<file path="config.mk">
export PLATFORM = ihp-sg13g2
export DESIGN_NAME = btn_conditioner
export DESIGN_NICKNAME = d
export VERILOG_FILES = /design/src/rtl/btn_conditioner.sv
export SDC_FILE = /design/constraint.sdc
export NUM_CORES = 1
export LEC_CHECK = 0
export BUFFER_PORTS_ARGS = -buffer_cell sg13g2_buf_2
export CAP_MARGIN = 15
export CORE_MARGIN = 17
export CORE_UTILIZATION = 45
export CTS_BUF_LIST = sg13g2_buf_4 sg13g2_buf_8
export DETAILED_ROUTE_END_ITERATION = 7
export PLACE_DENSITY = 0.66
export SLEW_MARGIN = 10
export SYNTH_ARGS = -nofsm -noshare
export SYNTH_HDL_FRONTEND = slang
export SYNTH_SLANG_ARGS = --single-unit
</file>
<file path="constraint.sdc">
create_clock -name clk -period 2.3 [get_ports clk]
set_input_delay 0.115 -clock clk [delete_from_list [all_inputs] [get_ports clk]]
set_output_delay 0.115 -clock clk [all_outputs]
set_load 0.005 [all_outputs]
</file>
<file path="src/rtl/btn_conditioner.sv">
// btn_conditioner: input stage for the 3-button state machine.
// Each raw button line goes through a 2-flop synchroniser and then its own
// debounce FSM with a counter. Clean registered levels appear on b; b_changed
// pulses for one cycle whenever any bit of b changes.
// Optional build macro BTN_COND_EDGE_EN: when defined, b_rise/b_fall carry
// one-cycle per-channel edge pulses; when undefined they are tied to zero and
// no edge registers exist.
module btn_conditioner #(
  parameter int DEBOUNCE_CYCLES = 4,
  parameter int CNT_W           = $clog2(DEBOUNCE_CYCLES + 1)
) (
  input  logic       clk,
  input  logic       rst,
  input  logic [3:1] btn_raw,
  output logic [3:1] b,
  output logic [3:1] b_rise,
  output logic [3:1] b_fall,
  output logic       b_changed
);

  // Per-channel debounce states. The current state of every channel is held
  // in state_q, which is the signal to probe when observing the FSMs.
  typedef enum logic [1:0] {
    IDLE_LO = 2'd0,
    CHK_HI  = 2'd1,
    IDLE_HI = 2'd2,
    CHK_LO  = 2'd3
  } state_t;

  // Last count value before a pending level is accepted.
  localparam logic [CNT_W-1:0] CNT_MAX = CNT_W'(DEBOUNCE_CYCLES - 1);

  logic [3:1]       s1;
  logic [3:1]       s2;
  state_t           state_q [3:1];
  state_t           state_d [3:1];
  logic [CNT_W-1:0] cnt_q   [3:1];
  logic [CNT_W-1:0] cnt_d   [3:1];
  logic [3:1]       b_d;

  // Two-flop synchroniser per channel; only s2 feeds the debounce logic.
  always_ff @(posedge clk) begin
    if (rst) begin
      s1 <= '0;
      s2 <= '0;
    end else begin
      s1 <= btn_raw;
      s2 <= s1;
    end
  end

  // Next-state logic: a new level must be seen on DEBOUNCE_CYCLES+1
  // consecutive samples (entry cycle plus DEBOUNCE_CYCLES counted cycles).
  always_comb begin
    for (int i = 1; i <= 3; i++) begin
      state_d[i] = state_q[i];
      cnt_d[i]   = cnt_q[i];
      b_d[i]     = b[i];
      case (state_q[i])
        IDLE_LO: begin
          if (s2[i]) begin
            state_d[i] = CHK_HI;
            cnt_d[i]   = '0;
          end
        end
        CHK_HI: begin
          if (!s2[i]) begin
            state_d[i] = IDLE_LO;
          end else if (cnt_q[i] == CNT_MAX) begin
            state_d[i] = IDLE_HI;
            b_d[i]     = 1'b1;
          end else begin
            cnt_d[i] = cnt_q[i] + 1'b1;
          end
        end
        IDLE_HI: begin
          if (!s2[i]) begin
            state_d[i] = CHK_LO;
            cnt_d[i]   = '0;
          end
        end
        CHK_LO: begin
          if (s2[i]) begin
            state_d[i] = IDLE_HI;
          end else if (cnt_q[i] == CNT_MAX) begin
            state_d[i] = IDLE_LO;
            b_d[i]     = 1'b0;
          end else begin
            cnt_d[i] = cnt_q[i] + 1'b1;
          end
        end
        default: begin
          state_d[i] = IDLE_LO;
          cnt_d[i]   = '0;
        end
      endcase
    end
  end

  // State/counter registers; reset discards any debounce in progress.
  always_ff @(posedge clk) begin
    if (rst) begin
      for (int i = 1; i <= 3; i++) begin
        state_q[i] <= IDLE_LO;
        cnt_q[i]   <= '0;
      end
    end else begin
      for (int i = 1; i <= 3; i++) begin
        state_q[i] <= state_d[i];
        cnt_q[i]   <= cnt_d[i];
      end
    end
  end

  // Debounced level and the any-change pulse, registered together.
  always_ff @(posedge clk) begin
    if (rst) begin
      b         <= '0;
      b_changed <= 1'b0;
    end else begin
      b         <= b_d;
      b_changed <= |(b_d ^ b);
    end
  end

`ifdef BTN_COND_EDGE_EN
  // Per-channel edge pulses, aligned with the cycle b takes its new value.
  always_ff @(posedge clk) begin
    if (rst) begin
      b_rise <= '0;
      b_fall <= '0;
    end else begin
      b_rise <= b_d & ~b;
      b_fall <= ~b_d & b;
    end
  end
`else
  assign b_rise = '0;
  assign b_fall = '0;
`endif

endmodule

</file>
After elaboration in Yosys (flattened, before gate mapping)

Memory sizes are Yosys's and may differ from the RTL's.
Cells that the tools add are included.

Flip-flop bits (word level): 10
Latch bits: 0
Bits in writable memories: 15
ROM bits: 0
Bits of input ports: 5
Output and inout port bits: 10
Logic and storage cells: 95
Memories: 2

Memories:

| memory  | words | width | rd ports | clocked after Yosys merged registers in | write ports | line | source |
|---|---|---|---|---|---|---|---|
| cnt_q   | 3     | 3     | 3        | 0                                       | 3           | 37   | `logic [CNT_W-1:0] cnt_q [3:1];` |
| state_q | 3     | 2     | 3        | 0                                       | 3           | 35   | `state_t state_q [3:1];` |

Add/subtract/negate cells: 3
Multipliers: 0
Divide/modulo/power cells: 0
Magnitude comparators: 0
Equal/unequal tests: 12
Shifts and indexed selects: 0
Mux-type cells: 63
Bitwise logic cells: 7
Reduce and logical (&&, ||, !) cells: 4

Operators by type and width:

| kind                                           | number |
|---|---|
| 2-to-1 mux 3 bit                               | 18 |
| 2-to-1 mux 2 bit                               | 21 |
| one-hot mux 3 bit (4 select lines)             | 3 |
| one-hot mux 2 bit (4 select lines)             | 3 |
| 2-to-1 mux 1 bit                               | 15 |
| == test 2 bit (second input constant)          | 6 |
| adder 3 x 1 -> 3 bit (second input constant)   | 3 |
| == test 3 x 2 -> 1 bit (second input constant) | 3 |
| == test 2 x 1 -> 1 bit (second input constant) | 3 |
| logical NOT 2 bit                              | 3 |
| OR 1 bit                                       | 6 |
| one-hot mux 1 bit (2 select lines)             | 3 |
| OR reduction 3 bit                             | 1 |
| XOR 3 bit                                      | 1 |

Logic depth before layout (Yosys ltp)

Gate-level depths: netlist of run 1.
An unclocked memory read counts as a cell.

Depth after elaboration: 7
Depth in mapped cells: 4

Least setup slack after synthesis of run 1

No wires, ideal clock.

Kind: reg2reg
From: register cnt_q[0][9] (netlist name)
To: register b[3] (netlist bit)
Setup time: 0.126 ns
Arrival: 0.677 ns
Setup slack: 1.497 ns
Stages on the path, launching flop included: 5
Buffers on the path: 0
Period minus slack after synthesis: 0.803 ns
Path through: dfrbpq_1 -> nand2_2 -> nor3_2 -> mux2_2 -> a21oi_1

RTL lines:

| what                 | line | source |
|---|---|---|
| end signal, assigned | 118  | `b <= '0;` |
| end signal, assigned | 121  | `b <= b_d;` |
| end, declared        | 15   | `output logic [3:1] b,` |

==> impl_metrics.toml, run 1 <==
[global_routing]
grt_overflow = 0
grt_pass1_vias = 818
antenna_found_initial = 0
grt_max_degree = 9
grt_usage_pct = 4.324
grt_pass1_wl_mm = 4.968

[timing]
period_share_pct = 39.37
fmax_mhz = 1104
slew_violations = 0
setup_tns_ns = 0
holdWs_ns = 0.06858
hold_violations = 0
slew_headroom_pct = 91.73
finClkSkew_ns = 0.004273
min_period_ns = 0.9056
rsz0062_at_grt = "false"
setup_violations = 0
worst_slew_pin_slew_ns = 0.2073
drv_fanout = 0

[setup_path]
startpoint_type = "flip-flop"
crit_arrival_ns = 0.98
crit_required_ns = 2.37
cp_max_fo = 5
crit-reg2reg-launch = "cnt_q[0][9]"
ff2ff_setup_slack_ns = 1.39
crit_path_max_incr_delay_ns = 0.23
cp_num_cells = 4
crit_chain = "nand2_2, nor3_2, mux2_2, a21oi_1"
path_delay_family = "simple AND/OR/NAND/NOR gates"
reg2regPathDepth = 4
critPathKind = "reg -> reg"
slowest_stage = "dfrbpq_1"
worstSetupEndpointType = "flip-flop"
timing.rr.end = "b[3]"
cp_num_buf_inv = 0

[pwr]
powerDensity_nw_per_um2 = 321.8
ir_worst_vdd_mv = 3.220
p_clk_share_pct = 21.9
p_total_uw = 818.6
comb_power_share_pct = 4.1
p_int_uw = 698.4
p_switching_uw = 120.1
leakage_uw = 0.1448
seq_power_share_pct = 74.0
p_sw_share_pct = 14.67

[status]
status = "finished, final reports clean"

[clocking]
clock_sink_count = 25
cts_setup_buffers = 0
clock_path_buffers = 2
root_buffer = "buf_4"
htreeDepth = 2
worstSkewPairLatency_ns = 0.20
postCtsResizedCells = 0
clk_pin_slew_worst_paths_ns = 0.05
cts_tree = "built"
ctsHoldBuffers = 0
cts_buffers = 5

[place]
dpl_cell_area_um2 = 2455
hpwlAfterDp_mm = 2.258
place.gp.congestion = 0.4736
io_buffers = 8

[cells_and_area]
fin_nets = 168
fin_area_um2 = 2544
nFillCells = 267
diodes = 0
area_growth_syn_to_layout_pct = 15.20
drive_above_1_share_pct = 12.20

[min_path]
hp-class = "in -> reg"
holdPathStages = 2
worstHoldStart = "btn_raw[2]"
min_to = "s1[2]"

[die]
dieArea_um2 = 10830
die_x_um = 104.1
die_h_um = 104.1
ios = 15
tap_cells = 0
initial_core_util_pct = 46.63
fp-row-count = 18
core-area_um2 = 4736

[routing]
wl_per_cell_um = 18.15
first_pass_iters = 4
wirelength_metal2_mm = 1.707
wl_metal3_mm = 1.235
vias_per_cell = 5.220
drt_iter0_markers = 46
metal4_length_um = 33
wl_mm = 2.976
ant_nets = 0
vias = 856
top_layer = "Metal4"
drc = 0

[synthesis]
synth_xor_area_share_pct = 3.944
synth_compound_area_share_pct = 9.860
synth_comb_area_leader = "simple AND/OR/NAND/NOR gates"
seq_area_frac_synth_pct = 55.46
syn_area_um2 = 2208
synthSimpleGateAreaFrac_pct = 19.15
synthDistinctLibCells = 18
syn_inst = 124
yosysWarnings = 3
synth_top_cell_area_share_pct = 55.46
syn_avg_cell_area_um2 = 17.81
synth_top_cell_by_area = "dfrbpq_1"
synthMuxAreaShare_pct = 5.012
synth_seq_cells = 25
synth_area_leaders = "dfrbpq_1, a21oi_1, nand3b_1"

[run]
cap_violations = 0
-- Yosys cell counts, drive strengths merged --
cell,n
dfrbpq,25
a21oi,15
inv,12
nor3,12
buf,9
nand3b,9
nor2b,9
o21ai,9
mux2,6
nand3,4
nand2,3
nand2b,3
xnor2,3
xor2,3
tiehi,1
tielo,1
-- cells by family (layout without fill, tap and decap cells) --
| kind of cell | count (synthesis) | after routing |
|---|---|---|
| buffers and inverters | 21 | 32 |
| xor gates and xnor gates | 6 | 6 |
| DFF | 25 | 25 |
| and+or+nand+nor | 40 | 40 |
| muxes | 6 | 6 |
| other | 2 | 31 |
| AOI/OAI and AO/OA | 24 | 24 |
-- flip-flops by register name, summed over array words and instances (netlist names) --
name and cells:
cnt_q 9, state_q 6, b 3, s1 3, s2 3, b_changed 1
-- per-layer routing --
layer   vias up  GRT usage, %
Metal1      479             -
Metal2      368         11.89
Metal3        9         6.166
Metal4        0             0
Metal5        -             0
-- power by group through the flow --
stage,registers [µW],clock network (µW),logic (µW)
after floorplan,612,0,25.5
after global placement,613,0,32.6
after detailed placement,614,0,33.0
after CTS,606,186,33.2
after global routing,606,205,38.7
final,606,179,33.7
-- worst max path at each step --
stage                  startpoint   end
global route        state_q[0][6]  b[3]
global placement      cnt_q[0][9]  b[3]
finish                cnt_q[0][9]  b[3]
detailed placement    cnt_q[0][9]  b[3]
floorplan             cnt_q[0][9]  b[3]
CTS                   cnt_q[0][9]  b[3]
-- worst reg2reg max path, delay by kind of cell, from the launching register on --
family / cells / stage delay, ns
AO/OA/AOI/OAI: 1 / 0.07
flip-flops: 1 / 0.23
multiplexers: 1 / 0.23
AND/OR/NAND/NOR: 2 / 0.25
-- cells in the final DEF (no fill, tap or decap) --
cell and instances:
mux2_1 5, a21oi_1 15, o21ai_1 9, buf_2 8, nand3_1 4, nand3b_1 9, nor3_2 3, xnor2_1 3
mux2_2 1, inv_1 15, dfrbpq_1 25, xor2_1 3, nor2b_1 9, tiehi 25, nand2_2 3, nand2b_1 3
nor3_1 9, buf_1 4, tielo 6, buf_4 5
-- cell type report --
| cell class | instances | area, µm² | area share, % |
|---|---|---|---|
| sequential | 25 | 1225 | 48.15 |
| timing repair buffer | 12 | 101.6 | 3.994 |
| inverter | 12 | 65.32 | 2.568 |
| tie | 31 | 225.0 | 8.845 |
| clock buffer | 5 | 72.58 | 2.853 |
| multi-input combinational | 76 | 838.3 | 32.95 |
| clock inverter | 3 | 16.33 | 0.6419 |
-- per-stage QoR --
stage / cells / utilization [%] / setup WS, ns
after detailed placement: 156 / 51.84 / 1.395
after CTS: 164 / 53.72 / 1.380
final: 164 / 53.72 / 1.394
after global routing: 164 / 53.72 / 1.324
after floorplan: 153 / - / 1.497
after global placement: 156 / 51.84 / 1.421
(Power assumes the default switching activity.)
==> inputs of run 2 (changes only) <==
--- a/config.mk
+++ b/config.mk
@@ -11,7 +11,7 @@
 export CORE_UTILIZATION = 45
 export CTS_BUF_LIST = sg13g2_buf_4 sg13g2_buf_8
 export DETAILED_ROUTE_END_ITERATION = 7
-export PLACE_DENSITY = 0.66
+export PLACE_DENSITY = 0.68
 export SLEW_MARGIN = 10
 export SYNTH_ARGS = -nofsm -noshare
 export SYNTH_HDL_FRONTEND = slang
==> constraint.sdc (replaced) <==
create_clock -name clk -period 0.83 [get_ports clk]
set_input_delay 0.0415 -clock clk [delete_from_list [all_inputs] [get_ports clk]]
set_output_delay 0.0415 -clock clk [all_outputs]
set_load 0.005 [all_outputs]
==> impl_metrics.toml, run 2 (synthesis gave the netlist of run 1 again) <==
[status]
status = "finished, final reports clean"

[timing]
min_period_ns = 0.8184
period_share_pct = 98.60
rsz0062_at_grt = "true"
worst_slew_pin_slew_ns = 0.1804
finClkSkew_ns = 0.002493
setup_violations = 0
drv_fanout = 0
slew_headroom_pct = 92.80
slew_violations = 0
hold_violations = 0
fmax_mhz = 1222

[cells_and_area]
drive_above_1_share_pct = 18.03
layout_commonest_cell = "tiehi"
area_growth_syn_to_layout_pct = 24.08
multiInputGateArea_um2 = 849.1
final_cells = 183
fin_area_um2 = 2740
diodes = 0
seqCellArea_um2 = 1241
largest_reg_flops = 9
regMostFlops = "cnt_q"
biggestRegsByFlops = "cnt_q x9, state_q x6"
layout_common_cells = "tiehi, buf_1, dfrbpq_1"
nFillCells = 269
fin_nets = 187

[global_routing]
grt_busiest_layer = "Metal2"
grt_pass1_wl_mm = 5.076
gr-usage-metal2_pct = 12.17
grt_pass1_vias = 872
antenna_found_initial = 0
grt_max_degree = 9
grt_usage_pct = 4.421
grt_overflow = 0
use_metal4_pct = 0.1362
metal3_usage_pct = 6.199

[clocking]
cts_tree = "built"
root_buffer = "buf_4"
clock_sink_count = 25
clock_path_buffers = 2
worstSkewPairLatency_ns = 0.19
clk_pin_slew_worst_paths_ns = 0.05
cts_buffers = 5
htreeDepth = 2

[setup_path]
crit_required_ns = 0.91
reg2regPathDepth = 5
timing.rr.end = "b[1]"
crit_chain = "nand2_2, nor3_2, buf_2, mux2_1, a21oi_2"
crit_path_max_incr_delay_ns = 0.20
slowest_stage = "dfrbpq_2"
critPathKind = "reg -> reg"
path_delay_family = "flip-flops"
ff2ff_setup_slack_ns = 0.01
worstSetupEndpointType = "flip-flop"
crit-reg2reg-launch = "cnt_q[0][4]"
cp_num_buf_inv = 1
startpoint_type = "flip-flop"
cp_max_fo = 3
crit_arrival_ns = 0.89

[routing]
first_pass_iters = 4
wl_mm = 3.116
metal4_length_um = 119
wl_per_cell_um = 17.03
wl_metal3_mm = 1.284
drc = 0
wirelength_metal2_mm = 1.712
vias = 916
vias_per_cell = 5.005
drt_iter0_markers = 59
ant_nets = 0

[die]
core-area_um2 = 4736
die_h_um = 104.1
ios = 15
fp-row-count = 18
dieArea_um2 = 10830
tap_cells = 0
initial_core_util_pct = 46.63
die_x_um = 104.1

[pwr]
leakage_uw = 0.1335
p_switching_uw = 338.8
ir_worst_vdd_mv = 4.565
comb_power_share_pct = 4.8
p_int_uw = 1949
seq_power_share_pct = 73.5
powerDensity_nw_per_um2 = 835.0
p_clk_share_pct = 21.7
p_sw_share_pct = 14.81

[min_path]
holdPathStages = 3
min_to = "b_changed"
worstHoldStart = "rst"
hp-class = "in -> reg"

[place]
hpwlAfterDp_mm = 2.365
dp.cells = 164
place.gp.congestion = 0.4844
dpl_cell_area_um2 = 2513
io_buffers = 8

[run]
cap_violations = 0
[run 2: changes by cell type in the layout (fill, tap and decap cells not counted), sizes merged]
cell | before | now
buf | 17 | 33
dlygate4sd3 | 0 | 3
[run 2: worst reg2reg max path, delay by kind of cell (launching register included)]
family,cells,stage delay (ns)
AOI/OAI and AO/OA,1,0.07
and+or+nand+nor,2,0.16
muxes,1,0.17
buffers and inverters,1,0.10
DFF,1,0.20
[run 2: timing repair]
item,CTS,global route
setup endpoints to repair,0,12
hold endpoints to repair,3,0
setup buffers,0,8
gates resized for setup,0,12
hold buffers,3,0
[run 2: layout make-up]
cell class | instances | area share, %
clock buffers | 5 | 2.649
clock inverters | 3 | 0.5960
inverters | 12 | 2.384
multi-input cells | 76 | 30.99
flip-flops and latches | 25 | 45.30
tie cells | 31 | 8.212
repair buffers | 31 | 9.868
[run 2: power groups by stage]
stage / logic, µW / registers, µW / clock network, µW
finish: 110 / 1680 / 496
global route: 124 / 1680 / 566
CTS: 103 / 1680 / 519
detailed placement: 94.5 / 1700 / 0
global placement: 91.9 / 1700 / 0
floorplan: 70.6 / 1700 / 0
[run 2: how the worst max path moves through the flow]
stage,start,cells past startpoint,end,slack [ns]
after floorplan,cnt_q[0][9],4,b[3],0.03
after global placement,state_q[0][6],5,b_changed,0.03
after detailed placement,state_q[0][6],5,b_changed,0.02
after CTS,state_q[0][6],5,b_changed,0.009
after global routing,cnt_q[0][3],5,b[1],-0.02
final,cnt_q[0][4],5,b[1],0.01
[run 2: routing by layer]
layer | part of all wire [%] | vias to the layer above
Metal1 | - | 517
Metal5 | 0 | -
Metal2 | 55 | 385
Metal3 | 41 | 14
Metal4 | 3.8 | 0
[run 2: stage by stage]
step	total power (µW)	setup TNS (ns)	util, %	worst slack [ns]	hold WS (ns)
after floorplan	1767	0	-	0.02679	0.1316
after global placement	1790	0	53.07	0.02978	0.1938
after detailed placement	1795	0	53.07	0.02239	0.1955
after CTS	2300	0	55.98	0.008774	0.1140
after global routing	2372	-0.07346	57.85	-0.02441	0.1186
final	2288	0	57.85	0.01161	0.1092
